$ cat config.mk
export PLATFORM = ihp-sg13g2
export DESIGN_NAME = if_weight_loader
export DESIGN_NICKNAME = d
export VERILOG_FILES = /design/src/rtl/if_weight_loader.sv
export SDC_FILE = /design/constraint.sdc
export NUM_CORES = 1
export LEC_CHECK = 0
export BUFFER_PORTS_ARGS = -buffer_cell sg13g2_buf_2
export CORE_MARGIN = 20
export CORE_UTILIZATION = 35
export DETAILED_ROUTE_END_ITERATION = 10
export PLACE_DENSITY_LB_ADDON = 0.3
export SLEW_MARGIN = 0
export SYNTH_ARGS = -nofsm -noshare
export SYNTH_HDL_FRONTEND = slang
export SYNTH_SLANG_ARGS = --single-unit
export TNS_END_PERCENT = 100
$ cat constraint.sdc
create_clock -name clk -period 1.52 [get_ports clk]
set_input_delay 0.228 -clock clk [delete_from_list [all_inputs] [get_ports clk]]
set_output_delay 0.228 -clock clk [all_outputs]
set_load 0.05 [all_outputs]
$ cat src/rtl/if_weight_loader.sv
`default_nettype none
// ============================================================================
//  Module   : if_weight_loader
//  Brief    : Streams a valid/ready burst of weights into consecutive word
//             addresses of one IF-network layer through the network's
//             mem_addr/mem_din/mem_wen/mem_dout port.
//             Optional read-back checking is built when the macro
//             IF_WEIGHT_LOADER_VERIFY_EN is defined: the burst is re-read and
//             an XOR checksum of the read data is compared with the written one.
//             READ_LATENCY must be at least 1.
//  Revision : 1.0  initial release
// ============================================================================
module if_weight_loader #(
    parameter int WEIGHT_SIZE      = 32,
    parameter int LAYER_ADDR_WIDTH = 28,
    parameter int CNT_WIDTH        = 16,
    parameter int READ_LATENCY     = 1
) (
    input  logic                        clk,
    input  logic                        rst,
    input  logic                        start,
    input  logic [3:0]                  layer_sel,
    input  logic [LAYER_ADDR_WIDTH-1:0] base_addr,
    input  logic [CNT_WIDTH-1:0]        count,
    input  logic                        s_valid,
    input  logic [WEIGHT_SIZE-1:0]      s_data,
    output logic                        s_ready,
    output logic [31:0]                 mem_addr,
    output logic [WEIGHT_SIZE-1:0]      mem_din,
    output logic                        mem_wen,
    input  logic [WEIGHT_SIZE-1:0]      mem_dout,
    output logic                        busy,
    output logic                        done,
    output logic                        verify_err
);

    typedef enum logic [1:0] {
        S_IDLE   = 2'd0,
        S_WRITE  = 2'd1,
`ifdef IF_WEIGHT_LOADER_VERIFY_EN
        S_VERIFY = 2'd2,
`endif
        S_DONE   = 2'd3
    } state_t;

`ifdef IF_WEIGHT_LOADER_VERIFY_EN
    localparam state_t c_POST_WRITE = S_VERIFY;
`else
    localparam state_t c_POST_WRITE = S_DONE;
`endif

    localparam logic [CNT_WIDTH-1:0] c_CNT_ONE = CNT_WIDTH'(1);

    state_t                      r_state;
    state_t                      w_next;

    logic [3:0]                  r_layer;
    logic [LAYER_ADDR_WIDTH-1:0] r_base;
    logic [CNT_WIDTH-1:0]        r_count;
    logic [CNT_WIDTH-1:0]        r_idx;

    logic                        r_s_ready;
    logic                        r_mem_wen;
    logic                        r_busy;
    logic                        r_done;
    logic [31:0]                 r_mem_addr;
    logic [WEIGHT_SIZE-1:0]      r_mem_din;

    logic                        w_start_acc;
    logic                        w_beat;
    logic                        w_last_beat;
    logic [LAYER_ADDR_WIDTH-1:0] w_wr_off;
    logic [31:0]                 w_wr_addr;

    // Start is only honoured in IDLE; a start during a burst is dropped.
    assign w_start_acc = (r_state == S_IDLE) && start;
    assign w_beat      = (r_state == S_WRITE) && r_s_ready && s_valid;
    assign w_last_beat = w_beat && (r_idx == (r_count - c_CNT_ONE));

    // In-layer offset wraps modulo 2^LAYER_ADDR_WIDTH and never reaches the layer field.
    assign w_wr_off  = r_base + LAYER_ADDR_WIDTH'(r_idx);
    assign w_wr_addr = 32'({r_layer, w_wr_off});

`ifdef IF_WEIGHT_LOADER_VERIFY_EN
    logic [WEIGHT_SIZE-1:0]      r_wr_xor;
    logic [WEIGHT_SIZE-1:0]      r_rd_xor;
    logic [CNT_WIDTH-1:0]        r_vidx;
    logic [READ_LATENCY:0]       r_rd_vld;
    logic [READ_LATENCY:0]       r_rd_tag;
    logic                        r_verify_err;
    logic                        w_issue;
    logic                        w_issue_last;
    logic                        w_cap;
    logic                        w_cap_last;
    logic                        w_rd_last_pend;
    logic [LAYER_ADDR_WIDTH-1:0] w_rd_off;
    logic [31:0]                 w_rd_addr;

    // Read addresses are issued back to back; the tag marks the final one so the
    // FSM can leave VERIFY exactly when the last read data is about to arrive.
    assign w_issue        = (r_state == S_VERIFY) && (r_vidx != r_count);
    assign w_issue_last   = w_issue && (r_vidx == (r_count - c_CNT_ONE));
    assign w_cap          = r_rd_vld[READ_LATENCY];
    assign w_cap_last     = r_rd_tag[READ_LATENCY];
    assign w_rd_last_pend = r_rd_tag[READ_LATENCY-1];
    assign w_rd_off       = r_base + LAYER_ADDR_WIDTH'(r_vidx);
    assign w_rd_addr      = 32'({r_layer, w_rd_off});

    // Checksums, read-issue index, read-data alignment pipe and the sticky error flag.
    always_ff @(posedge clk or negedge rst) begin
        if (!rst) begin
            r_wr_xor     <= '0;
            r_rd_xor     <= '0;
            r_vidx       <= '0;
            r_rd_vld     <= '0;
            r_rd_tag     <= '0;
            r_verify_err <= 1'b0;
        end else begin
            r_rd_vld <= {r_rd_vld[READ_LATENCY-1:0], w_issue};
            r_rd_tag <= {r_rd_tag[READ_LATENCY-1:0], w_issue_last};
            if (w_start_acc) begin
                r_wr_xor     <= '0;
                r_rd_xor     <= '0;
                r_vidx       <= '0;
                r_verify_err <= 1'b0;
            end else begin
                if (w_beat) begin
                    r_wr_xor <= r_wr_xor ^ s_data;
                end
                if (w_issue) begin
                    r_vidx <= r_vidx + c_CNT_ONE;
                end
                if (w_cap) begin
                    r_rd_xor <= r_rd_xor ^ mem_dout;
                end
                if (w_cap_last) begin
                    r_verify_err <= ((r_rd_xor ^ mem_dout) != r_wr_xor);
                end
            end
        end
    end

    assign verify_err = r_verify_err;
`else
    logic w_unused_sink;
    assign w_unused_sink = ^{mem_dout, READ_LATENCY[0]};
    assign verify_err    = 1'b0;
`endif

    // Next-state decode.
    always_comb begin
        w_next = r_state;
        case (r_state)
            S_IDLE: begin
                if (start) begin
                    w_next = (count == '0) ? S_DONE : S_WRITE;
                end
            end
            S_WRITE: begin
                if (w_last_beat) begin
                    w_next = c_POST_WRITE;
                end
            end
`ifdef IF_WEIGHT_LOADER_VERIFY_EN
            S_VERIFY: begin
                if (w_rd_last_pend) begin
                    w_next = S_DONE;
                end
            end
`endif
            S_DONE: begin
                w_next = S_IDLE;
            end
            default: begin
                w_next = S_IDLE;
            end
        endcase
    end

    // State register plus the status outputs derived from the next state.
    always_ff @(posedge clk or negedge rst) begin
        if (!rst) begin
            r_state   <= S_IDLE;
            r_busy    <= 1'b0;
            r_s_ready <= 1'b0;
            r_done    <= 1'b0;
        end else begin
            r_state   <= w_next;
            r_busy    <= (w_next != S_IDLE);
            r_s_ready <= (w_next == S_WRITE);
            r_done    <= (r_state == S_DONE);
        end
    end

    // Burst descriptor capture and write index.
    always_ff @(posedge clk or negedge rst) begin
        if (!rst) begin
            r_layer <= '0;
            r_base  <= '0;
            r_count <= '0;
            r_idx   <= '0;
        end else if (w_start_acc) begin
            r_layer <= layer_sel;
            r_base  <= base_addr;
            r_count <= count;
            r_idx   <= '0;
        end else if (w_beat) begin
            r_idx   <= r_idx + c_CNT_ONE;
        end
    end

    // Memory port: one registered write per accepted beat, reads during VERIFY.
    always_ff @(posedge clk or negedge rst) begin
        if (!rst) begin
            r_mem_addr <= '0;
            r_mem_din  <= '0;
            r_mem_wen  <= 1'b0;
        end else begin
            r_mem_wen <= w_beat;
            if (w_beat) begin
                r_mem_addr <= w_wr_addr;
                r_mem_din  <= s_data;
            end
`ifdef IF_WEIGHT_LOADER_VERIFY_EN
            else if (w_issue) begin
                r_mem_addr <= w_rd_addr;
            end
`endif
        end
    end

    assign s_ready  = r_s_ready;
    assign mem_addr = r_mem_addr;
    assign mem_din  = r_mem_din;
    assign mem_wen  = r_mem_wen;
    assign busy     = r_busy;
    assign done     = r_done;

endmodule
`default_nettype wire

==> results by group, run 1 <==
Timing
  • Minimum hold slack: 0.0307 ns
  • Total count of max-transition violations in the final report: 0
  • Fin Clk Skew: 0.00720 ns
  • Number of hold violations in the final report: 0
  • Setup ws final: -0.102 ns
  • Post-route clock period utilization: 1.07
  • Minimum clock period: 1.62 ns
  • Maximum frequency from static timing analysis: 617 MHz
  • Final setup violation count: 20
  • Worst relative slew slack: 0.904
  • Pin slew with the least headroom to its limit: 0.241 ns
  • Setup repair after global routing missed its margin: yes
  • Number of max-fanout violations in the final report: 1

Die
  • Boundary Pins: 185
  • Tap cell count: 0
  • Initial standard-cell utilization of the core: 0.364
  • Die Ht: 228 µm
  • Die extent in x: 228 µm
  • Area of the placeable core: 34,000 µm²
  • Die Outline Area: 51,900 µm²
  • Number of rows created at floorplan: 48

Synth
  • Part of the Yosys area used for sequential elements: 0.528
  • Proportion of netlist area held by the largest area contributor: 0.528
  • Number of synthesized register bits: 133
  • Syn Std Cell Area: 12,300 µm²
  • Cells taking the most area after synthesis: dfrbpq_1, mux2_1, xnor2_1
  • Synth Net Count: 743
  • Yosys cell types: 37
  • Ys Warns: 1
  • Xor and xnor fraction of the mapped netlist area: 0.0823
  • Most common cell in the synthesized netlist: dfrbpq_1
  • Top cell types by occurrence after synthesis: dfrbpq_1, mux2_1, nand2_1
  • Simple-gate portion of the synthesized area: 0.147
  • Synthesized area per cell: 19.7 µm²
  • Gate Count Post-Synth: 627
  • Library cell with the largest summed area after synthesis: dfrbpq_1
  • Most common flop cell mapped by yosys: dfrbpq_1
  • Main combinational cell family by area after synthesis: simple AND/OR/NAND/NOR gates
  • Mux share of post-synthesis cell area: 0.120
  • Share of the synthesized area in compound gates (AO/OA/AOI/OAI): 0.0649

Clock tree
  • # clock sinks: 133
  • Clock latency on the worst-skew pair: 0.37 ns
  • Clock input transition at the sequential cells of the worst setup and hold paths: 0.03 ns
  • Root buffer selected by CTS: buf_8
  • Inserted Clock Buffers: 49
  • H-tree Lvls: 5
  • Clock tree from TritonCTS: done
  • Number of buffers on the longest clock path: 3

Pwr
  • Leakage power: 1240 nW
  • IR Drop Worst-Case VDD: 9.87 mV
  • Share of total power in combinational logic: 0.150
  • Internal power contribution: 9.04 mW
  • Net Sw Frac: 0.213
  • Portion of total power attributed to the clock network: 0.384
  • Switching power summed over all nets: 2.44 mW
  • Power per cell area: 719 nW/µm²
  • Power share of the sequential group: 0.466

Route
  • First-iteration detailed-routing DRC count: 143
  • Post-detailed-routing wire length: 24,700 µm
  • Average vias per placed instance: 5.50
  • Vias post-DR: 5,168
  • Detail-routed net length per standard cell: 26.3 µm
  • First drt pass iteration count: 4
  • Number of nets with antenna violations after detailed routing: 0
  • DRC violation count after routing: 0

Global route
  • Vias in the first global route: 5,514
  • Number of antenna violations at the first check in global routing: 0
  • Pin count of the biggest net entering global routing: 17
  • Aggregate global-route resource usage: 0.0627
  • Total grt overflow: 0
  • First-pass GRT wire length: 36,900 µm

Run status
  • Violated checks: fanout limit, setup timing
  • Run status: finished, violations left

Setup path
  • Nature of the critical path endpoint: register
  • CP startpoint kind: register
  • Maximum fanout count along the critical path: 6
  • Cell-by-cell listing of the critical path: buf_1, a22oi_1, o21ai_1, o21ai_1, o21ai_1, a21o_1, a221oi_1, buf_8, buf_16, nor3_2, xnor2_1, o21ai_1
  • Top cell by count, worst path: o21ai_1
  • Critical Path Slowest Stage Cell: a221oi_1
  • WP data arrival: 1.85 ns
  • Type of the worst setup path: register to register
  • Required time at the worst-slack endpoint: 1.75 ns
  • Crit-path max cell delay: 0.20 ns
  • Cell class contributing the biggest share of worst-path delay: compound AO/OA/AOI/OAI gates
  • Crit path buf inv count: 3

Min path
  • Path category of the worst min-delay check: input pin to register

Flow run
  • Max_cap viols: 0

Placement
  • I/O Buffers: 151
  • Worst setup timing slack at the placement stage: -0.146 ns
  • Post-detailed-placement half-perimeter wirelength: 19,400 µm
  • Number of cells in the design after placement: 873
  • GP Congestion: 0.536

Cells and area
  • Ratio of cells with drive above 1 in the final layout: 0.278
  • Multi-input gate area in the final layout: 5160 µm²
  • Number of nets in the final layout: 1,052
  • Area of all sequential standard cells: 6530 µm²
  • Count of placed standard cells in the final layout, fillers left out: 939
  • Diodes inserted: 0
  • Fill cell instance count of the final layout: 1,975
  • Layout area overhead: 29.3%
## stage by stage
step / utilization / power [mW] / cell area, µm² / setup TNS [ns]
2_1_floorplan: - / 6.63 / 12400 / -0.780
5_1_grt: 0.470 / 11.9 / 16000 / -4.27
3_3_place_gp: 0.419 / 7.02 / 14200 / -1.09
6_report: 0.470 / 11.5 / 16000 / -1.26
3_5_place_dp: 0.419 / 7.04 / 14200 / -1.72
4_1_cts: 0.467 / 11.5 / 15900 / -1.45
## path summary, 6_finish.rpt
check | slack, ns | cells past startpoint | from | endpoint
worst min-delay path | 0.03 | 3 | base_addr[21] | r_base[21]
worst max register to register | -0.10 | 12 | r_base[3] | mem_addr[23]
worst max-delay path | -0.10 | 12 | r_base[3] | mem_addr[23]
worst min register to register | 0.28 | 2 | mem_addr[1] | mem_addr[1]
max in group asynchronous | 0.94 | 3 | rst | mem_addr[10]
min in group asynchronous | 0.25 | 2 | rst | r_base[9]
## cell families (layout without fill, tap and decap cells)
| kind of cell | after synthesis | in the layout |
|---|---|---|
| AO/OA/AOI/OAI | 82 | 82 |
| AND/OR/NAND/NOR | 192 | 192 |
| flip-flops | 133 | 133 |
| other | 1 | 1 |
| XOR/XNOR | 70 | 70 |
| multiplexers | 82 | 82 |
| buffers and inverters | 67 | 379 |
## power by group through the flow
| stage | Clock [mW] | Combinational, mW | Sequential (mW) |
|---|---|---|---|
| after floorplan | 0 | 0.901 | 5.73 |
| after global placement | 0 | 1.65 | 5.36 |
| after detailed placement | 0 | 1.66 | 5.38 |
| after CTS | 4.46 | 1.68 | 5.35 |
| after global routing | 4.64 | 1.86 | 5.39 |
| final | 4.41 | 1.73 | 5.35 |
## cell usage in the layout, fill, tap and decap left out, drive strengths merged
cell type	n
buf	358
a22oi	9
nand3	14
nand3b	2
inv	21
xnor2	45
nor2	37
and2	8
a21o	10
nand2	64
nand4	13
nor3	11
nor2b	6
a221oi	1
a21oi	11
or2	8
dfrbpq	133
nor4	16
mux2	82
xor2	25
and3	5
or4	1
tielo	1
and4	2
nand2b	5
o21ai	51
## worst reg2reg max path: stages, from the launching register on
cell and delay [ns]:
dfrbpq_2 0.19, buf_1 0.07, a22oi_1 0.08, o21ai_1 0.06, o21ai_1 0.17, o21ai_1 0.15
a21o_1 0.14, a221oi_1 0.20, buf_8 0.14, buf_16 0.08, nor3_2 0.03, xnor2_1 0.11
o21ai_1 0.09
## area by class of cell
class	instances	area share
clock buffer	49	0.0942
clock inverter	5	0.00170
tie	1	0.000454
multi-input combinational	426	0.323
timing repair buffer	309	0.166
sequential	133	0.409
inverter	16	0.00568
## registers in the layout, summed over array words and instances, names as in the netlist
register,count
mem_addr,32
r_idx,16
r_state,2
r_count,16
mem_din,32
s_ready,1
done,1
r_base,28
mem_wen,1
r_layer,4
## layer usage
layer / global-route usage / routed length, µm / up-vias / part of all wire
Metal2: 0.141 / 12400 / 2268 / 0.50
Metal3: 0.112 / 12100 / 30 / 0.49
Metal1: - / - / 2870 / -
Metal4: 0 / 148 / 0 / 0.0060
Metal5: 0 / 0 / - / 0
## what timing repair did
item                                    CTS  global route
setup buffers                             8             5
hold buffers                              0             0
endpoints found under the setup margin   20            26
resized for setup                         8            15
pin swaps                                27            20
Power figures use the tool's default switching activity.
==> run 2: changes to the inputs <==
--- a/config.mk
+++ b/config.mk
@@ -10,6 +10,8 @@
 export CORE_UTILIZATION = 35
 export DETAILED_ROUTE_END_ITERATION = 10
 export PLACE_DENSITY_LB_ADDON = 0.3
+export RECOVER_POWER = 50
+export SETUP_SLACK_MARGIN = 0.2
 export SLEW_MARGIN = 0
 export SYNTH_ARGS = -nofsm -noshare
 export SYNTH_HDL_FRONTEND = slang
==> run 2 against run 1 <==
  * The flow still finishes with violations (fanout limit, setup timing)
  * Register-to-register slack about the same
  * Clock skew up 0.0056 ns
  * Flip-flop and latch count did not move
  * Fmax is 0.33% lower
  * Non-clock buffer count is 22 higher
  * Highest routed layer is now Metal5
  * Via count up 0.79%
  * Combinational power barely moved
  * Design area up 1.4%
  * Critical endpoint is now mem_addr[21]
  * Clock power about the same
  * Worst setup slack lost 0.0054 ns
  * Wire length barely moved
==> results by group, run 2 (synthesized netlist as in run 1, its figures left out) <==
Route
  • First drt pass iteration count: 4 (unchanged)
  • Average vias per placed instance: 5.41 (-1.6%)
  • Vias post-DR: 5,209 (+0.79%)
  • Number of nets with antenna violations after detailed routing: 0 (unchanged)
  • Detail-routed net length per standard cell: 25.6 µm (-2.5%)
  • Post-detailed-routing wire length: 24,700 µm (about the same)
  • DRC violation count after routing: 0 (unchanged)
  • First-iteration detailed-routing DRC count: 181 (+27%)

Setup path
  • CP startpoint kind: register
  • Required time at the worst-slack endpoint: 1.77 ns (+0.02 ns)
  • Top cell by count, worst path: o21ai_1
  • Maximum fanout count along the critical path: 5 (-1)
  • Type of the worst setup path: register to register
  • WP data arrival: 1.87 ns (+0.02 ns)
  • Flop2flop setup slack: -0.11 ns (about the same)
  • Critical Path Slowest Stage Cell: dfrbpq_2
  • Nature of the critical path endpoint: register
  • Cell-by-cell listing of the critical path: buf_2, xor2_1, and2_1, o21ai_1, o21ai_1, buf_2, a21o_1, a221oi_1, buf_8, buf_16, nor4_2, xnor2_1, o21ai_1
  • Crit-path max cell delay: 0.19 ns (about the same)

Die
  • Area of the placeable core: 34,000 µm² (unchanged)
  • Boundary Pins: 185 (unchanged)
  • Number of rows created at floorplan: 48 (unchanged)
  • Initial standard-cell utilization of the core: 0.364 (unchanged)
  • Tap cell count: 0 (unchanged)
  • Die Outline Area: 51,900 µm² (unchanged)
  • Die extent in x: 228 µm (unchanged)
  • Die Ht: 228 µm (unchanged)

Cells and area
  • Diodes inserted: 0 (unchanged)
  • Count of placed standard cells in the final layout, fillers left out: 962 (+2.4%)
  • Most used cells in the layout excluding fill and tap cells: buf_1, buf_2, dfrbpq_1, mux2_1, nand2_1
  • Fill cell instance count of the final layout: 1,974 (-0.051%)
  • Layout area overhead: 31.1%
  • Commonest non-fill, non-tap cell in the layout: buf_1
  • Multi-input gate area in the final layout: 5170 µm² (+0.35%)
  • Ratio of cells with drive above 1 in the final layout: 0.270 (-0.00769)
  • Area of all sequential standard cells: 6540 µm² (+0.11%)
  • Number of nets in the final layout: 1,074 (+2.1%)

Pwr
  • Leakage power: 1220 nW (-0.90%)
  • Power share of the sequential group: 0.466 (about the same)
  • Net Sw Frac: 0.212 (-0.000723)
  • Share of total power in combinational logic: 0.152 (+0.002)
  • Power per cell area: 710 nW/µm² (-1.3%)
  • Portion of total power attributed to the clock network: 0.382 (-0.002)
  • Switching power summed over all nets: 2.44 mW (-0.23%)
  • Internal power contribution: 9.06 mW (+0.20%)
  • IR Drop Worst-Case VDD: 18.8 mV (+91%)

Timing
  • Setup ws final: -0.107 ns (-0.00537 ns)
  • Worst relative slew slack: 0.904 (about the same)
  • Total count of max-transition violations in the final report: 0 (unchanged)
  • Minimum clock period: 1.63 ns (+0.00537 ns)
  • Final setup violation count: 20 (unchanged)
  • Post-route clock period utilization: 1.07 (+0.00353)
  • Number of max-fanout violations in the final report: 1 (unchanged)
  • Minimum hold slack: 0.0300 ns (-0.000714 ns)
  • Number of hold violations in the final report: 0 (unchanged)
  • Setup repair after global routing missed its margin: yes
  • Fin Clk Skew: 0.0128 ns (+0.00564 ns)
  • Pin slew with the least headroom to its limit: 0.241 ns (-0.000529 ns)
  • Maximum frequency from static timing analysis: 615 MHz (-0.33%)

Placement
  • GP Congestion: 0.563 (+4.9%)
  • Post-detailed-placement half-perimeter wirelength: 19,100 µm (-1.1%)
  • Number of cells in the design after placement: 874 (+0.11%)
  • I/O Buffers: 151 (unchanged)

Global route
  • Number of antenna violations at the first check in global routing: 0 (unchanged)
  • First-pass GRT wire length: 37,600 µm (+1.9%)
  • Vias in the first global route: 5,596 (+1.5%)
  • Total grt overflow: 0 (unchanged)
  • Pin count of the biggest net entering global routing: 17 (unchanged)
  • Aggregate global-route resource usage: 0.0636 (+0.000915)

Clock tree
  • # clock sinks: 133 (unchanged)
  • Clock tree from TritonCTS: done
  • Inserted Clock Buffers: 49 (unchanged)
  • Clock latency on the worst-skew pair: 0.37 ns (about the same)
  • H-tree Lvls: 5 (unchanged)
  • Number of buffers on the longest clock path: 3 (unchanged)
  • Root buffer selected by CTS: buf_8
  • Clock input transition at the sequential cells of the worst setup and hold paths: 0.03 ns (about the same)

Min path
  • Path category of the worst min-delay check: input pin to register

Run status
  • Violated checks: fanout limit, setup timing
  • Run status: finished, violations left

Flow run
  • Max_cap viols: 0 (unchanged)
## run 2: cell types whose count changed in the layout (fill, tap and decap cells not counted), sizes merged
cell | before | now
buf | 358 | 379
dlygate4sd3 | 0 | 2
## run 2: cell type report
cell class	instances	share of cell area
tie cells	1	0.000448
flip-flops and latches	133	0.404
inverters	16	0.00572
clock inverters	5	0.00168
clock buffers	50	0.0934
multi-input cells	426	0.320
repair buffers	331	0.175
## run 2: metal layers
metal	up-vias	wire length [µm]	track usage	part of all wire
Metal1	2924	-	-	-
Metal2	2243	12300	0.145	0.50
Metal3	38	12100	0.113	0.49
Metal4	4	133	0	0.0054
Metal5	-	42	0	0.0017
## run 2: power groups by stage
stage                     sequential, mW  clock [mW]  combinational [mW]
final                               5.35        4.39                1.75
after global routing                5.39        4.64                1.89
after CTS                           5.36        4.46                1.76
after detailed placement            5.38           0                1.67
after global placement              5.37           0                1.65
after floorplan                     5.73           0               0.901
## run 2: worst max-delay path, delay by kind of cell, from the launching register on
family | cells | cell delay, ns
AO/OA/AOI/OAI | 5 | 0.46
buffers and inverters | 4 | 0.41
XOR/XNOR | 2 | 0.24
AND/OR/NAND/NOR | 2 | 0.20
flip-flops | 1 | 0.19
## run 2: worst paths after layout
kind	start	end	cells past startpoint
setup / recovery	r_base[5]	mem_addr[21]	13
hold / removal	base_addr[17]	r_base[17]	3
setup reg to reg	r_base[5]	mem_addr[21]	13
hold reg to reg	mem_addr[24]	mem_addr[24]	2
max in group asynchronous	rst	r_state[1]	3
min in group asynchronous	rst	mem_addr[11]	1
## run 2: stage by stage
stage                     instance area, µm²  setup WS (ns)  setup TNS (ns)  power [mW]   util
after floorplan                        12400        -0.0708          -0.779        6.63      -
after global placement                 14300        -0.0930          -0.966        7.02  0.420
after detailed placement               14300         -0.158           -1.75        7.04  0.420
after CTS                              16100        -0.0963          -0.807        11.6  0.475
after global routing                   16200         -0.234           -3.82        11.9  0.477
final                                  16200         -0.107           -1.20        11.5  0.477
## run 2: what timing repair did
action                                  in CTS  in global routing
setup buffers                               26                  5
endpoints found under the setup margin      40                 37
gates cloned                                 0                  0
hold buffers                                 1                  1
gates resized for setup                     28                 13
pin swaps                                   23                 13
endpoints found under the hold margin        1                  1
==> run 3: changes to the inputs <==
--- a/config.mk
+++ b/config.mk
@@ -9,11 +9,11 @@
 export CORE_MARGIN = 20
 export CORE_UTILIZATION = 35
 export DETAILED_ROUTE_END_ITERATION = 10
+export HOLD_SLACK_MARGIN = 0.08
 export PLACE_DENSITY_LB_ADDON = 0.3
 export RECOVER_POWER = 50
 export SETUP_SLACK_MARGIN = 0.2
-export SLEW_MARGIN = 0
+export SLEW_MARGIN = 20
 export SYNTH_ARGS = -nofsm -noshare
 export SYNTH_HDL_FRONTEND = slang
 export SYNTH_SLANG_ARGS = --single-unit
-export TNS_END_PERCENT = 100
==> run 3 against run 2 <==
  * The run still ends with fanout limit, setup timing unresolved
  * Via count increased by 6.6%
  * Sequential share of layout area decreased by 3.0 points
  * Final cell count increased by 8.2%
  * Register-to-register slack about the same
  * Total power increased by 1.3%
  * Clock-buffer cell count unchanged
  * Worst setup slack got worse by 0.00079 ns
  * Core utilization increased by 3.8 points
  * Flip-flop and latch count unchanged
  * Critical endpoint unchanged
  * Largest power group unchanged
==> results by group, run 3 (synthesized netlist as in run 1, its figures left out) <==
Cells and area
  • Final instance area: 17,500 µm² (+8.0%)
  • Most used cells in the layout excluding fill and tap cells: buf_1, buf_2, dfrbpq_1, mux2_1, dlygate4sd3_1
  • Commonest non-fill, non-tap cell in the layout: buf_1
  • Diodes inserted: 0 (unchanged)
  • Layout area overhead: 41.5%
  • Number of nets in the final layout: 1,153 (+7.4%)
  • Ratio of cells with drive above 1 in the final layout: 0.249 (-0.0215)

Die
  • Die extent in x: 228 µm (unchanged)
  • Initial standard-cell utilization of the core: 0.364 (unchanged)
  • Boundary Pins: 185 (unchanged)
  • Die Outline Area: 51,900 µm² (unchanged)
  • Number of rows created at floorplan: 48 (unchanged)
  • Area of the placeable core: 34,000 µm² (unchanged)
  • Die Ht: 228 µm (unchanged)
  • Tap cell count: 0 (unchanged)

Route
  • Detail-routed net length per standard cell: 26.0 µm (+1.4%)
  • DRC violation count after routing: 0 (unchanged)
  • Routed wire length on Metal4: 138 µm (+3.8%)
  • First drt pass iteration count: 4 (unchanged)
  • Post-detailed-routing wire length: 27,100 µm (+9.7%)
  • First-iteration detailed-routing DRC count: 224 (+24%)
  • Vias post-DR: 5,554 (+6.6%)
  • Wl on Metal2: 14,500 µm (+17%)
  • Number of nets with antenna violations after detailed routing: 0 (unchanged)
  • Routed Metal3 length: 12,400 µm (+2.4%)
  • Average vias per placed instance: 5.34 (-1.5%)

Setup path
  • Crit path buf inv count: 4 (unchanged)
  • CP startpoint kind: register
  • Top cell by count, worst path: o21ai_1
  • Crit-path max cell delay: 0.19 ns (about the same)
  • Flop2flop setup slack: -0.11 ns (about the same)
  • Cell-by-cell listing of the critical path: buf_2, xor2_1, and2_1, o21ai_1, o21ai_1, buf_2, a21o_1, a221oi_1, buf_8, buf_16, nor4_2, xnor2_1, o21ai_1
  • Critical Path Slowest Stage Cell: dfrbpq_2
  • Type of the worst setup path: register to register
  • Nature of the critical path endpoint: register
  • WP data arrival: 1.87 ns (about the same)
  • Required time at the worst-slack endpoint: 1.76 ns (about the same)
  • Maximum fanout count along the critical path: 5 (unchanged)
  • Source of the critical timing path: r_base[5]
  • Cell class contributing the biggest share of worst-path delay: compound AO/OA/AOI/OAI gates
  • Reg-to-Reg Start: r_base[5]

Global route
  • Pin count of the biggest net entering global routing: 17 (unchanged)
  • First-pass GRT wire length: 40,700 µm (+8.3%)
  • Total grt overflow: 0 (unchanged)
  • Aggregate global-route resource usage: 0.0692 (+0.00562)
  • Vias in the first global route: 5,875 (+5.0%)
  • Number of antenna violations at the first check in global routing: 0 (unchanged)

Min path
  • Worst min-delay path startpoint: s_valid
  • Path category of the worst min-delay check: input pin to register

Clock tree
  • Number of buffers on the longest clock path: 3 (unchanged)
  • Root buffer selected by CTS: buf_8
  • Clock tree from TritonCTS: done
  • # clock sinks: 133 (unchanged)
  • H-tree Lvls: 5 (unchanged)
  • Clock latency on the worst-skew pair: 0.38 ns (about the same)
  • Inserted Clock Buffers: 49 (unchanged)
  • Clock input transition at the sequential cells of the worst setup and hold paths: 0.03 ns (about the same)

Timing
  • Number of max-fanout violations in the final report: 1 (unchanged)
  • Pin slew with the least headroom to its limit: 0.251 ns (+0.0107 ns)
  • Minimum clock period: 1.63 ns (+0.000788 ns)
  • Fin Clk Skew: 0.0139 ns (+0.00110 ns)
  • Setup ws final: -0.108 ns (-0.000788 ns)
  • Total count of max-transition violations in the final report: 0 (unchanged)
  • Minimum hold slack: 0.219 ns (+0.189 ns)
  • Final setup violation count: 23 (+15%)
  • Worst relative slew slack: 0.900 (-0.00425)
  • Setup repair after global routing missed its margin: yes
  • Number of hold violations in the final report: 0 (unchanged)
  • Setup total negative slack: -1.22 ns (-0.0107 ns)
  • Maximum frequency from static timing analysis: 614 MHz (about the same)
  • Post-route clock period utilization: 1.07 (about the same)

Pwr
  • Power share of the sequential group: 0.460 (-0.006)
  • Internal power contribution: 9.17 mW (+1.2%)
  • Power per cell area: 667 nW/µm² (-6.1%)
  • Share of total power in combinational logic: 0.162 (+0.010)
  • Leakage power: 1180 nW (-3.8%)
  • Portion of total power attributed to the clock network: 0.378 (-0.004)
  • Switching power summed over all nets: 2.48 mW (+1.9%)
  • Power after layout: 11.7 mW (+1.3%)
  • IR Drop Worst-Case VDD: 12.8 mV (-32%)
  • Net Sw Frac: 0.213 (+0.00119)

Placement
  • Worst setup timing slack at the placement stage: -0.158 ns (unchanged)
  • Post-detailed-placement half-perimeter wirelength: 19,100 µm (unchanged)
  • I/O Buffers: 151 (unchanged)
  • Standard cell area after detailed placement: 14,300 µm² (unchanged)
  • GP Congestion: 0.563 (unchanged)

Run status
  • Run status: finished, violations left
  • Violated checks: fanout limit, setup timing

Flow run
  • Max_cap viols: 0 (unchanged)
## run 3: cell types whose count changed in the layout (fill, tap and decap cells not counted), sizes merged
cell,change
dlygate4sd3,+79
## run 3: timing repair
item,CTS,global route
gates resized for setup,28,13
endpoints found under the setup margin,40,38
setup buffers,26,5
gates cloned,0,0
pin swaps,23,12
endpoints found under the hold margin,81,0
hold buffers,81,0
## run 3: per-stage QoR
stage               cells   util
floorplan             627      -
global placement      874  0.420
detailed placement    874  0.420
CTS                  1036  0.514
global route         1041  0.515
finish               1041  0.515
## run 3: final timing paths
check	end	depth (start not counted)
min in group asynchronous	mem_addr[11]	1
max in group asynchronous	r_count[0]	3
hold reg to reg	mem_addr[23]	2
setup reg to reg	mem_addr[21]	13
setup / recovery	mem_addr[21]	13
hold / removal	r_idx[3]	6
## run 3: per-layer routing
metal   vias up  GRT usage  part of all wire
Metal2     2422      0.170              0.53
Metal3       42      0.113              0.46
Metal5        -          0            0.0010
Metal1     3086          -                 -
Metal4        4          0            0.0051
## run 3: worst min-delay path: stages
cell and delay, ns:
buf_2 0.06, nand2_2 0.04, nor4_2 0.05, buf_1 0.08, xnor2_1 0.07, nor2_1 0.03
## run 3: power by group through the flow
stage	Clock (mW)	Sequential, mW	Combinational, mW
2_1_floorplan	0	5.73	0.901
3_3_place_gp	0	5.37	1.65
3_5_place_dp	0	5.38	1.67
4_1_cts	4.46	5.36	1.89
5_1_grt	4.64	5.40	2.03
6_report	4.40	5.36	1.89
## run 3: area by class of cell
type	instances	area, µm²
Clock buffer	50	1510
Clock inverter	5	27.2
Fill cell	1856	16500
Inverter	16	92.5
Multi-Input combinational cell	426	5170
Sequential cell	133	6540
Tie cell	1	7.26
Timing Repair Buffer	410	4130
